**src/rtl/match_sequencer_pkg.sv**
```systemverilog
// Shared encodings and defaults for the match sequencer: game states, winner codes, widths.
package match_sequencer_pkg;

  localparam int unsigned SCORE_W          = 4;
  localparam int unsigned PAUSE_W          = 8;
  localparam int unsigned DEF_WIN_SCORE    = 9;
  localparam int unsigned DEF_PAUSE_FRAMES = 30;

  typedef enum logic [1:0] {
    P1_SERVE = 2'd0,
    P2_SERVE = 2'd1,
    PLAYING  = 2'd2,
    DONE     = 2'd3
  } game_state_t;

  typedef enum logic [1:0] {
    WIN_NONE = 2'd0,
    WIN_P1   = 2'd1,
    WIN_P2   = 2'd2,
    WIN_TIE  = 2'd3
  } winner_t;

  // Winner by score comparison, used when the match timer runs out.
  function automatic winner_t winner_of(input logic [SCORE_W-1:0] s1,
                                        input logic [SCORE_W-1:0] s2);
    if (s1 > s2)      return WIN_P1;
    else if (s2 > s1) return WIN_P2;
    else              return WIN_TIE;
  endfunction

endpackage

```
**src/rtl/frame_edge_detect.sv**
```systemverilog
// Frame-sampled rising-edge detector for one button; the first frame after reset only primes history.
module frame_edge_detect (
  input  logic clk,
  input  logic reset,
  input  logic frame_tick,
  input  logic btn,
  output logic rise_c
);

  logic hist_q;
  logic primed_q;

  always_ff @(posedge clk or negedge reset) begin
    if (!reset) begin
      hist_q   <= 1'b0;
      primed_q <= 1'b0;
    end else if (frame_tick) begin
      hist_q   <= btn;
      primed_q <= 1'b1;
    end
  end

  assign rise_c = frame_tick & primed_q & btn & ~hist_q;

endmodule

```
**src/rtl/match_sequencer.sv**
```systemverilog
// Two-player match sequencer: serve lock-out, scoring, win/timeout resolution and restart.
module match_sequencer
  import match_sequencer_pkg::*;
#(
  parameter int unsigned WIN_SCORE    = DEF_WIN_SCORE,
  parameter int unsigned PAUSE_FRAMES = DEF_PAUSE_FRAMES
) (
  input  logic               clk,
  input  logic               reset,
  input  logic               frame_tick,
  input  logic               p1_serve_btn,
  input  logic               p2_serve_btn,
  input  logic               miss_left,
  input  logic               miss_right,
  input  logic               time_up,
  output logic [1:0]         game_state,
  output logic [SCORE_W-1:0] p1_score,
  output logic [SCORE_W-1:0] p2_score,
  output logic               ball_launch,
  output logic               point_pulse,
  output logic [1:0]         winner
);

  localparam logic [SCORE_W-1:0] WIN_VAL   = SCORE_W'(WIN_SCORE);
  localparam logic [PAUSE_W-1:0] PAUSE_VAL = PAUSE_W'(PAUSE_FRAMES);

  game_state_t        state_q;
  winner_t            winner_q;
  logic [SCORE_W-1:0] p1_q, p2_q;
  logic [PAUSE_W-1:0] pause_q;
  logic               launch_q, point_q;

  logic               p1_rise_c, p2_rise_c;
  logic               point_c, serve_press_c, restart_c;
  logic [SCORE_W-1:0] p1_next_c, p2_next_c;

  frame_edge_detect u_p1_edge (
    .clk        (clk),
    .reset      (reset),
    .frame_tick (frame_tick),
    .btn        (p1_serve_btn),
    .rise_c     (p1_rise_c)
  );

  frame_edge_detect u_p2_edge (
    .clk        (clk),
    .reset      (reset),
    .frame_tick (frame_tick),
    .btn        (p2_serve_btn),
    .rise_c     (p2_rise_c)
  );

  // Post-point scores; a double miss cancels out and scores nothing.
  always_comb begin
    p1_next_c     = p1_q;
    p2_next_c     = p2_q;
    point_c       = (state_q == PLAYING) && (miss_left ^ miss_right);
    serve_press_c = 1'b0;
    restart_c     = (p1_rise_c & p2_serve_btn) | (p2_rise_c & p1_serve_btn);
    if (point_c && miss_right) p1_next_c = p1_q + SCORE_W'(1);
    if (point_c && miss_left)  p2_next_c = p2_q + SCORE_W'(1);
    if (state_q == P1_SERVE)      serve_press_c = p1_rise_c;
    else if (state_q == P2_SERVE) serve_press_c = p2_rise_c;
  end

  always_ff @(posedge clk or negedge reset) begin
    if (!reset) begin
      state_q  <= P1_SERVE;
      winner_q <= WIN_NONE;
      p1_q     <= '0;
      p2_q     <= '0;
      pause_q  <= '0;
      launch_q <= 1'b0;
      point_q  <= 1'b0;
    end else begin
      launch_q <= 1'b0;
      point_q  <= 1'b0;
      case (state_q)
        P1_SERVE, P2_SERVE: begin
          if (frame_tick && pause_q != '0) pause_q <= pause_q - PAUSE_W'(1);
          if (time_up) begin
            state_q  <= DONE;
            winner_q <= winner_of(p1_q, p2_q);
          end else if (pause_q == '0 && serve_press_c) begin
            launch_q <= 1'b1;
            state_q  <= PLAYING;
          end
        end
        PLAYING: begin
          if (point_c) begin
            p1_q    <= p1_next_c;
            p2_q    <= p2_next_c;
            point_q <= 1'b1;
          end
          if (point_c && p1_next_c == WIN_VAL) begin
            state_q  <= DONE;
            winner_q <= WIN_P1;
          end else if (point_c && p2_next_c == WIN_VAL) begin
            state_q  <= DONE;
            winner_q <= WIN_P2;
          end else if (time_up) begin
            state_q  <= DONE;
            winner_q <= winner_of(p1_next_c, p2_next_c);
          end else if (point_c) begin
            // Loser of the point serves next.
            state_q <= miss_left ? P1_SERVE : P2_SERVE;
            pause_q <= PAUSE_VAL;
          end
        end
        DONE: begin
          if (restart_c) begin
            state_q  <= P1_SERVE;
            winner_q <= WIN_NONE;
            p1_q     <= '0;
            p2_q     <= '0;
            pause_q  <= '0;
          end
        end
        default: state_q <= P1_SERVE;
      endcase
    end
  end

  assign game_state  = state_q;
  assign winner      = winner_q;
  assign p1_score    = p1_q;
  assign p2_score    = p2_q;
  assign ball_launch = launch_q;
  assign point_pulse = point_q;

endmodule

```
**config.mk**
```make
export PLATFORM = ihp-sg13g2
export DESIGN_NAME = match_sequencer
export DESIGN_NICKNAME = d
export VERILOG_FILES = /design/src/rtl/match_sequencer_pkg.sv /design/src/rtl/frame_edge_detect.sv /design/src/rtl/match_sequencer.sv
export SDC_FILE = /design/constraint.sdc
export NUM_CORES = 1
export LEC_CHECK = 0
export ABC_AREA = 1
export BUFFER_PORTS_ARGS = -buffer_cell sg13g2_buf_2
export CAP_MARGIN = 10
export CORE_MARGIN = 17
export CORE_UTILIZATION = 25
export CTS_BUF_LIST = sg13g2_buf_16
export CTS_CLUSTER_DIAMETER = 50
export DETAILED_ROUTE_END_ITERATION = 10
export PLACE_DENSITY = 0.38
export SETUP_SLACK_MARGIN = 0.1
export SYNTH_ARGS = -nofsm -noshare
export SYNTH_HDL_FRONTEND = slang
export SYNTH_HIERARCHICAL = 1
export SYNTH_SLANG_ARGS = --single-unit
```
**constraint.sdc**
```tcl
create_clock -name clk -period 1.3 [get_ports clk]
set_input_delay 0.26 -clock clk [delete_from_list [all_inputs] [get_ports clk]]
set_output_delay 0.26 -clock clk [all_outputs]
set_load 0.005 [all_outputs]
```
==> results.py, run 1 <==
metrics = {
    "timing": {
        "fanout_violations": 0,
        "max_freq_mhz": 713.9,
        "slew_violations": 0,
        "final.period_utilization_pct": 107.8,
        "max_slew.worst_pin.slew_ns": 0.2400,
        "setup_tns_ns": -0.9263,
        "finalSetupViolCount": 12,
        "rsz0062_at_grt": "true",
        "layout_setup_ws_ns": -0.1008,
        "relSlewSlack_pct": 90.43,
        "finClkSkew_ns": 0.001359,
        "min_period_ns": 1.401,
        "finalHoldViolCount": 0,
    },
    "finish": {
        "fillCellCount": 789,
        "stdcell_count": 348,
        "num_antenna_cells": 0,
        "multi_input_area_mm2": 0.001655,
        "final_nets": 355,
        "ff_latch_area_mm2": 0.001277,
        "fin_util_pct": 37.10,
        "area_delta_synth_final_pct": 41.69,
        "drive_gt1_share_pct": 25.86,
    },
    "floorplanning": {
        "core_mm2": 0.01163,
        "tap_cells": 0,
        "ios": 22,
        "fp.dieH_um": 144.4,
        "fp.dieW_um": 144.4,
        "rows": 28,
        "start_util_pct": 26.19,
        "dieArea_mm2": 0.02085,
    },
    "place": {
        "routabilityCongestion": 0.4695,
        "portBuffers": 21,
        "place_hpwl_um": 5350,
        "place_ws_ns": -0.3203,
        "dp.cells": 314,
    },
    "setup_path": {
        "cp_max_fo": 4,
        "slowest_delay_ns": 0.20,
        "cp-start-kind": "register",
        "path_cells": "buf_2, inv_2, nor2_2, nand2_1, nand2_1, nand2_1, nor3_2, nand3_1, nand3_1, buf_1, nor2_2, nor3_1, a21oi_2",
        "path_class": "register to register",
        "worstPathArrival_ns": 1.41,
        "slowest_stage": "dfrbpq_2",
        "cpMostUsedCell": "nand2_1",
        "endpoint_kind": "register",
        "required_ns": 1.31,
    },
    "synthesis": {
        "synth_nets": 239,
        "yosys_warnings": 5,
        "synth_area_leader_cell": "dfrbpq_1",
        "syn_area_per_cell_um2": 13.19,
        "synth_ff_type": "dfrbpq_1",
        "netlist_top_cells_count": "nand2_1, dfrbpq_1, inv_1, nor2_1, o21ai_1",
        "yosysMostFrequentCell": "nand2_1",
        "ys_ff_latch": 26,
        "synth_area_mm2": 0.003046,
        "synth_cell_types": 23,
        "syn_inst": 231,
        "yosysSeqAreaShare_pct": 41.81,
        "synth_area_leaders": "dfrbpq_1, nand2_1, o21ai_1",
        "synth_top_area_share_pct": 41.81,
    },
    "global_route": {
        "grt_pass1_wl_um": 11140,
        "antenna_found_initial": 0,
        "grt_max_degree": 9,
        "track_usage_pct": 4.594,
        "grt_pass1_vias": 1861,
        "gr-total-overflow": 0,
    },
    "route": {
        "post-route-drc-count": 0,
        "drt_wl_total_um": 6832,
        "dr.first_iter.drc_count": 71,
        "via_count": 1772,
        "routedWlPerCell_um": 19.63,
        "dr.pass1.iters": 4,
        "avgViaCountPerCell": 5.092,
        "antenna_left": 0,
    },
    "cts": {
        "cts_max_level": 2,
        "clk_pin_slew_ns": 0.02,
        "clock_latency_ns": 0.14,
        "cts-root-buf": "buf_16",
        "cts_buffer_depth": 2,
        "cts_tree": "done",
        "numCtsBuffers": 5,
        "clock_sinks": 26,
    },
    "status": {
        "status": "complete, but fails checks",
        "violations": "setup timing",
    },
    "run": {
        "drv_cap": 0,
    },
    "min_path": {
        "hp-class": "register to register",
    },
    "power_and_ir_drop": {
        "ir_drop_mv": 5.083,
        "powerDensity_mw_per_mm2": 897.0,
        "total_leakage_power_nw": 475.8,
    },
}
==> routing by layer <==
layer / vias up / part of all wire, % / global-route usage, % / wire [um]
Metal3: 20 / 45 / 7.588 / 3045
Metal5: - / 0 / 0 / 0
Metal1: 990 / - / - / -
Metal4: 0 / 1.6 / 0 / 106
Metal2: 762 / 54 / 11.22 / 3680
==> worst max-delay path: cells and delay by family (launching register included) <==
| family | cells | cell delay, ns |
|---|---|---|
| buffers and inverters | 3 | 0.21 |
| AO/OA/AOI/OAI | 1 | 0.08 |
| flip-flops | 1 | 0.20 |
| AND/OR/NAND/NOR | 9 | 0.80 |
==> per-stage QoR <==
step	hold WS [ns]	power, mW	instance area (um2)
global route	0.3023	4.141	4316
detailed placement	0.2627	2.721	3721
CTS	0.2814	3.691	4128
global placement	0.2716	2.734	3721
floorplan	0.2490	2.259	3084
finish	0.2779	3.872	4316
==> timing repair <==
| action | CTS | global route |
|---|---|---|
| hold buffers | 0 | 0 |
| hold endpoints to repair | 0 | 0 |
| setup buffers | 13 | 13 |
| setup endpoints to repair | 21 | 21 |
| pin swaps | 4 | 5 |
| resized for setup | 17 | 20 |
==> sequential cells by signal, indices dropped and copies added (netlist names), 2 cells and up <==
register	flops
game_state	2
p1_score	4
p2_score	4
pause_q	8
winner	2
==> layout make-up <==
type | instances | share of cell area (%)
clock inverter | 3 | 0.3783
multi-input combinational | 172 | 38.34
inverter | 31 | 4.960
sequential | 26 | 29.59
clock buffer | 5 | 5.254
timing repair buffer | 111 | 21.48
==> final timing paths <==
kind                                            from                       to  slack (ns)  cells past startpoint
hold / removal                pause_q[7]$_DFFE_PN0P_   pause_q[7]$_DFFE_PN0P_        0.28                      2
setup / recovery           game_state[1]$_DFFE_PN0P_    winner[1]$_DFFE_PN0P_       -0.10                     13
hold reg to reg               pause_q[7]$_DFFE_PN0P_   pause_q[7]$_DFFE_PN0P_        0.28                      2
max in group asynchronous                      reset    ball_launch$_DFF_PN0_        0.65                      2
setup reg to reg           game_state[1]$_DFFE_PN0P_    winner[1]$_DFFE_PN0P_       -0.10                     13
min in group asynchronous                      reset  p1_score[3]$_DFFE_PN0P_        0.34                      1
==> placed cells by master (no fill, tap or decap), types with 4 or more instances in the layout <==
cell type	count
inv_1	23
nor2_2	14
nand2_2	13
o21ai_1	19
a21oi_1	9
buf_2	28
nand2b_1	5
dfrbpq_1	24
nand3_1	14
nor3_2	4
and2_1	4
xnor2_1	11
a21oi_2	6
buf_16	5
inv_2	8
buf_1	77
nor2_1	15
nand2_1	46
==> report_power, final <==
group / switching [mW] / internal [mW]
Sequential: 0.0861 / 1.37
Combinational: 0.857 / 0.743
Clock: 0.250 / 0.568
Total: 1.19 / 2.68
==> kinds of logic (layout without fill, tap and decap cells) <==
| family | count (synthesis) | in the layout | share of synthesized area [%] |
|---|---|---|---|
| AO/OA/AOI/OAI | 37 | 37 | 11.44 |
| XOR/XNOR | 12 | 12 | 5.718 |
| buffers and inverters | 33 | 150 | 7.564 |
| flip-flops | 26 | 26 | 41.81 |
| multiplexers | 1 | 1 | 0.6552 |
| AND/OR/NAND/NOR | 122 | 122 | 32.82 |
Power figures use the tool's default switching activity.
==> run 2, diff against run 1 <==
--- a/config.mk
+++ b/config.mk
@@ -8,6 +8,7 @@
 export ABC_AREA = 1
 export BUFFER_PORTS_ARGS = -buffer_cell sg13g2_buf_2
 export CAP_MARGIN = 10
+export CORE_ASPECT_RATIO = 1.5
 export CORE_MARGIN = 17
 export CORE_UTILIZATION = 25
 export CTS_BUF_LIST = sg13g2_buf_16
==> run 2 against run 1 <==
  * The flow still finishes with violations (setup timing)
  * Wire length increased by 8.3%
  * Final cell count decreased by 1.1%
  * Flip-flop and latch count stayed put
  * Die area is 0.74% higher
  * Clock skew grew 0.0010 ns
  * Utilization is 0.23 points lower
  * Clock-buffer cell count did not move
  * Sequential power about the same
  * Sequential share of layout area decreased by 0.42 points
  * Setup slack improved by 0.0097 ns
==> results.py, run 2 (same netlist as run 1, synthesis figures left out) <==
metrics = {
    "route": {
        "dr.pass1.iters": 4,
        "avgViaCountPerCell": 5.201,
        "routedWlPerCell_um": 21.51,
        "drt_wl_total_um": 7399,
        "wirelength_metal2_um": 4592,
        "via_count": 1789,
        "post-route-drc-count": 0,
        "metal4_length_um": 210,
        "metal3_length_um": 2596,
        "antenna_left": 0,
        "dr.first_iter.drc_count": 61,
    },
    "timing": {
        "fanout_violations": 0,
        "layout_setup_ws_ns": -0.09107,
        "max_slew.worst_pin.slew_ns": 0.2339,
        "max_freq_mhz": 718.9,
        "finalHoldViolCount": 0,
        "hold_slack_ns": 0.2844,
        "rsz0062_at_grt": "true",
        "finClkSkew_ns": 0.002383,
        "relSlewSlack_pct": 90.67,
        "slew_violations": 0,
        "final.period_utilization_pct": 107.0,
        "min_period_ns": 1.391,
        "finalSetupViolCount": 11,
    },
    "global_route": {
        "grt_pass1_vias": 1841,
        "track_usage_pct": 5.211,
        "grt_max_degree": 9,
        "grt_pass1_wl_um": 11870,
        "gr-total-overflow": 0,
        "antenna_found_initial": 0,
    },
    "cts": {
        "clock_latency_ns": 0.14,
        "cts_tree": "done",
        "cts-root-buf": "buf_16",
        "hold_buffers": 0,
        "cts_max_level": 2,
        "cts_buffer_depth": 2,
        "clock_sinks": 26,
        "clk_pin_slew_ns": 0.02,
        "numCtsBuffers": 5,
    },
    "setup_path": {
        "worstPathArrival_ns": 1.40,
        "required_ns": 1.31,
        "path_depth": 14,
        "slowest_delay_ns": 0.20,
        "reg2reg_depth": 14,
        "cp-start-kind": "register",
        "path_buf_inv": 3,
        "cp_max_fo": 8,
        "slowest_stage": "dfrbpq_2",
        "path_cells": "inv_4, nand2_2, nor2_2, buf_1, xnor2_1, nand2_1, nor2_1, nand2_1, nand3_1, nand2_2, nand2_2, buf_8, nor2_2, a21oi_1",
        "cp_top_family": "simple AND/OR/NAND/NOR gates",
        "cpMostUsedCell": "nand2_2",
        "endpoint_kind": "register",
        "path_class": "register to register",
    },
    "floorplanning": {
        "start_util_pct": 25.65,
        "dieArea_mm2": 0.02100,
        "fp.dieW_um": 124.1,
        "core_mm2": 0.01188,
        "rows": 35,
        "ios": 22,
        "fp.dieH_um": 169.2,
        "tap_cells": 0,
    },
    "finish": {
        "top_register": "pause_q",
        "largest_reg_flops": 8,
        "num_antenna_cells": 0,
        "fin_util_pct": 36.87,
        "layout_commonest_cell": "buf_1",
        "drive_gt1_share_pct": 29.65,
        "area_delta_synth_final_pct": 43.72,
        "final_nets": 352,
        "stdcell_count": 344,
        "fillCellCount": 825,
        "multi_input_area_mm2": 0.001686,
        "ff_latch_area_mm2": 0.001277,
        "final_cell_mix": "buf_1, nand2_1, buf_2",
    },
    "power_and_ir_drop": {
        "total_leakage_power_nw": 486.8,
        "ir_drop_mv": 8.786,
        "powerDensity_mw_per_mm2": 911.5,
        "p_switching_mw": 1.255,
        "power.internal_mw": 2.735,
        "power_frac_seq_pct": 36.7,
        "comb_power_share_pct": 42.6,
        "clkPwrFrac_pct": 20.7,
        "finalPower_mw": 3.991,
        "netSwitchingFraction_pct": 31.45,
    },
    "min_path": {
        "whs_path_depth": 2,
        "hp-class": "register to register",
    },
    "place": {
        "routabilityCongestion": 0.4665,
        "dp.cells": 318,
        "place_hpwl_um": 5925,
        "portBuffers": 21,
    },
    "status": {
        "status": "complete, but fails checks",
        "violations": "setup timing",
    },
    "run": {
        "drv_cap": 0,
    },
}
[run 2: cell type report]
class | instances | area share (%)
Sequential cell | 26 | 29.18
Clock buffer | 5 | 5.180
Timing Repair Buffer | 108 | 21.96
Multi-Input combinational cell | 172 | 38.50
Clock inverter | 2 | 0.2487
Inverter | 31 | 4.932
[run 2: path summary, 6_finish.rpt]
check | from | to | slack (ns)
worst max-delay path | game_state[0]$_DFFE_PN0P_ | pause_q[2]$_DFFE_PN0P_ | -0.09
worst min register to register | winner[0]$_DFFE_PN0P_ | winner[0]$_DFFE_PN0P_ | 0.28
min in group asynchronous | reset | p2_score[3]$_DFFE_PN0P_ | 0.38
worst min-delay path | winner[0]$_DFFE_PN0P_ | winner[0]$_DFFE_PN0P_ | 0.28
worst max register to register | game_state[0]$_DFFE_PN0P_ | pause_q[2]$_DFFE_PN0P_ | -0.09
max in group asynchronous | reset | pause_q[0]$_DFFE_PN0P_ | 0.62
[run 2: repair_timing]
item	CTS	global route
endpoints found under the hold margin	0	0
setup buffers	13	6
resized for setup	25	28
pin swaps	13	18
endpoints found under the setup margin	21	21
[run 2: layer usage]
| metal | share of wire, % | track usage [%] | vias to the layer above |
|---|---|---|---|
| Metal1 | - | - | 991 |
| Metal4 | 2.8 | 0.1369 | 0 |
| Metal2 | 62 | 15.28 | 771 |
| Metal3 | 35 | 6.635 | 27 |
| Metal5 | 0 | 0 | - |
[run 2: worst register-to-register path, stage delays in order, from the launching register on]
cell      delay (ns)
dfrbpq_2        0.20
inv_4           0.03
nand2_2         0.06
nor2_2          0.11
buf_1           0.10
xnor2_1         0.13
nand2_1         0.08
nor2_1          0.07
nand2_1         0.07
nand3_1         0.07
nand2_2         0.06
nand2_2         0.08
buf_8           0.11
nor2_2          0.03
a21oi_1         0.06
[run 2: per-stage QoR]
stage                     setup slack, ns  TNS, ns  area, um2
final                            -0.09107  -0.8455       4378
after global routing              -0.2182   -2.132       4378
after CTS                        -0.07591  -0.5422       4215
after detailed placement          -0.3447   -3.614       3745
after global placement            -0.3532   -3.686       3745
after floorplan                  -0.07433  -0.6396       3084
[run 2: power by group through the flow]
stage,logic (mW),registers (mW),clock network (mW)
floorplan,0.797,1.46,0
global placement,1.35,1.47,0
detailed placement,1.33,1.47,0
CTS,1.58,1.46,0.844
global route,1.91,1.48,0.875
finish,1.70,1.46,0.826
==> run 3, diff against run 2 <==
--- a/config.mk
+++ b/config.mk
@@ -11,7 +11,7 @@
 export CORE_ASPECT_RATIO = 1.5
 export CORE_MARGIN = 17
 export CORE_UTILIZATION = 25
-export CTS_BUF_LIST = sg13g2_buf_16
+export CTS_BUF_LIST = sg13g2_buf_8
 export CTS_CLUSTER_DIAMETER = 50
 export DETAILED_ROUTE_END_ITERATION = 10
 export PLACE_DENSITY = 0.38
==> run 3 against run 2 <==
  * The run still ends with setup timing unresolved
  * Non-clock buffer count shrank 2
  * First-iteration DRC count rose by 6.6%
  * Sequential power hardly changed
  * Combinational power is 5% higher
  * Clock power down 38%
  * Largest cell class unchanged
  * Fmax shrank 0.86%
  * Largest power group unchanged
==> results.py, run 3 (same netlist as run 1, synthesis figures left out) <==
metrics = {
    "global_route": {
        "grt_use_metal3_pct": 6.635,
        "antenna_found_initial": 0,
        "grtUsagemetal2_pct": 15.12,
        "grt_max_degree": 9,
        "grt_pass1_wl_um": 11790,
        "top_usage_layer": "Metal2",
        "grtUsagemetal4_pct": 0,
        "track_usage_pct": 5.148,
        "grt_pass1_vias": 1830,
        "gr-total-overflow": 0,
    },
    "min_path": {
        "hp-class": "register to register",
        "whs_path_depth": 2,
    },
    "setup_path": {
        "worstPathArrival_ns": 1.43,
        "required_ns": 1.33,
        "slowest_delay_ns": 0.21,
        "slowest_stage": "dfrbpq_2",
        "path_cells": "inv_4, nand2_2, nor2_2, nand4_1, buf_4, xnor2_1, nand3_1, nand3_1, buf_2, nor2_2, inv_2, a21oi_1, a21oi_1",
        "reg2reg_depth": 13,
        "cp_max_fo": 4,
        "endpoint_kind": "register",
        "path_class": "register to register",
        "cp-start-kind": "register",
    },
    "cts": {
        "numCtsBuffers": 5,
        "cts_tree": "done",
        "cts_buffer_depth": 2,
        "clk_pin_slew_ns": 0.04,
        "cts_max_level": 2,
        "hold_buffers": 0,
        "clock_sinks": 26,
        "cts-root-buf": "buf_8",
        "clock_latency_ns": 0.15,
    },
    "run": {
        "drv_cap": 0,
    },
    "route": {
        "wirelength_metal2_um": 4591,
        "via_count": 1808,
        "antenna_left": 0,
        "dr.pass1.iters": 4,
        "metal4_length_um": 160,
        "metal3_length_um": 2585,
        "routedWlPerCell_um": 21.45,
        "post-route-drc-count": 0,
        "avgViaCountPerCell": 5.287,
        "dr.first_iter.drc_count": 65,
        "drt_wl_total_um": 7337,
    },
    "place": {
        "place_ws_ns": -0.3447,
        "dp.cells": 318,
        "placed_area_mm2": 0.003745,
        "place_hpwl_um": 5925,
        "routabilityCongestion": 0.4665,
        "portBuffers": 21,
    },
    "timing": {
        "relSlewSlack_pct": 89.39,
        "layout_setup_ws_ns": -0.1031,
        "min_period_ns": 1.403,
        "slew_violations": 0,
        "max_slew.worst_pin.slew_ns": 0.2661,
        "finalSetupViolCount": 12,
        "rsz0062_at_grt": "true",
        "max_freq_mhz": 712.7,
        "finClkSkew_ns": 0.004955,
        "fanout_violations": 0,
        "hold_slack_ns": 0.2854,
        "final.period_utilization_pct": 107.9,
        "finalHoldViolCount": 0,
    },
    "finish": {
        "num_antenna_cells": 0,
        "final_cell_mix": "buf_1, nand2_1, buf_2",
        "design_area_mm2": 0.004309,
        "area_delta_synth_final_pct": 41.45,
        "drive_gt1_share_pct": 30.41,
        "top_register": "pause_q",
        "largest_reg_flops": 8,
        "layout_commonest_cell": "buf_1",
        "stdcell_count": 342,
        "final_nets": 350,
    },
    "floorplanning": {
        "ios": 22,
        "dieArea_mm2": 0.02100,
        "fp.dieW_um": 124.1,
        "fp.dieH_um": 169.2,
        "tap_cells": 0,
        "core_mm2": 0.01188,
        "rows": 35,
        "start_util_pct": 25.65,
    },
    "status": {
        "status": "complete, but fails checks",
        "violations": "setup timing",
    },
    "power_and_ir_drop": {
        "powerDensity_mw_per_mm2": 870.5,
        "finalPower_mw": 3.751,
        "ir_drop_mv": 6.414,
        "total_leakage_power_nw": 487.4,
    },
}
==> run 3: cell count changes in the layout (fill, tap and decap cells not counted) <==
cell,previous run,this run
inv_4,2,1
nand2_1,33,35
buf_4,2,1
buf_8,7,12
inv_8,2,3
inv_2,6,7
buf_16,5,1
nor3_1,4,1
buf_1,72,70
nor3_2,2,5
inv_1,23,22
nand2_2,26,24
==> run 3: worst paths after layout <==
check / from / endpoint / slack, ns
max: game_state[0]$_DFFE_PN0P_ / winner[1]$_DFFE_PN0P_ / -0.10
min: pause_q[7]$_DFFE_PN0P_ / pause_q[7]$_DFFE_PN0P_ / 0.29
max reg2reg: game_state[0]$_DFFE_PN0P_ / winner[1]$_DFFE_PN0P_ / -0.10
min reg2reg: pause_q[7]$_DFFE_PN0P_ / pause_q[7]$_DFFE_PN0P_ / 0.29
max in group asynchronous: reset / pause_q[0]$_DFFE_PN0P_ / 0.63
min in group asynchronous: reset / p2_score[3]$_DFFE_PN0P_ / 0.36
==> run 3: layer usage <==
metal	vias up	part of all wire, %
Metal4	0	2.2
Metal5	-	0
Metal3	27	35
Metal2	795	63
Metal1	986	-
==> run 3: through the flow <==
stage | setup TNS, ns | utilization, %
floorplan | -0.6396 | -
global placement | -3.686 | 31.54
detailed placement | -3.614 | 31.54
CTS | -0.6780 | 34.04
global route | -2.173 | 36.29
finish | -0.8632 | 36.29
==> run 3: worst max-delay path: cells and delay by family (launching register included) <==
family	cells	cell delay, ns
AOI/OAI and AO/OA	2	0.12
xor gates and xnor gates	1	0.10
buffers and inverters	4	0.31
DFF	1	0.21
and+or+nand+nor	6	0.55
==> run 3: timing repair <==
| item | CTS | global route |
|---|---|---|
| pin swaps | 14 | 17 |
| endpoints found under the setup margin | 21 | 21 |
| gates resized for setup | 21 | 38 |
| setup buffers | 10 | 7 |
==> run 3: final cells by class <==
class	count	area [um2]
fill	835	7566
inverter	31	225.0
clock buffer	5	117.9
clock inverter	2	10.89
multi-input combinational	172	1700
sequential	26	1277
timing repair buffer	106	978.0
==> run 3: report_power, final <==
part | switching [mW] | internal (mW) | total [mW]
combinational | 0.928 | 0.854 | 1.78
clock | 0.223 | 0.290 | 0.513
sequential | 0.0914 | 1.37 | 1.46
total | 1.24 | 2.51 | 3.75
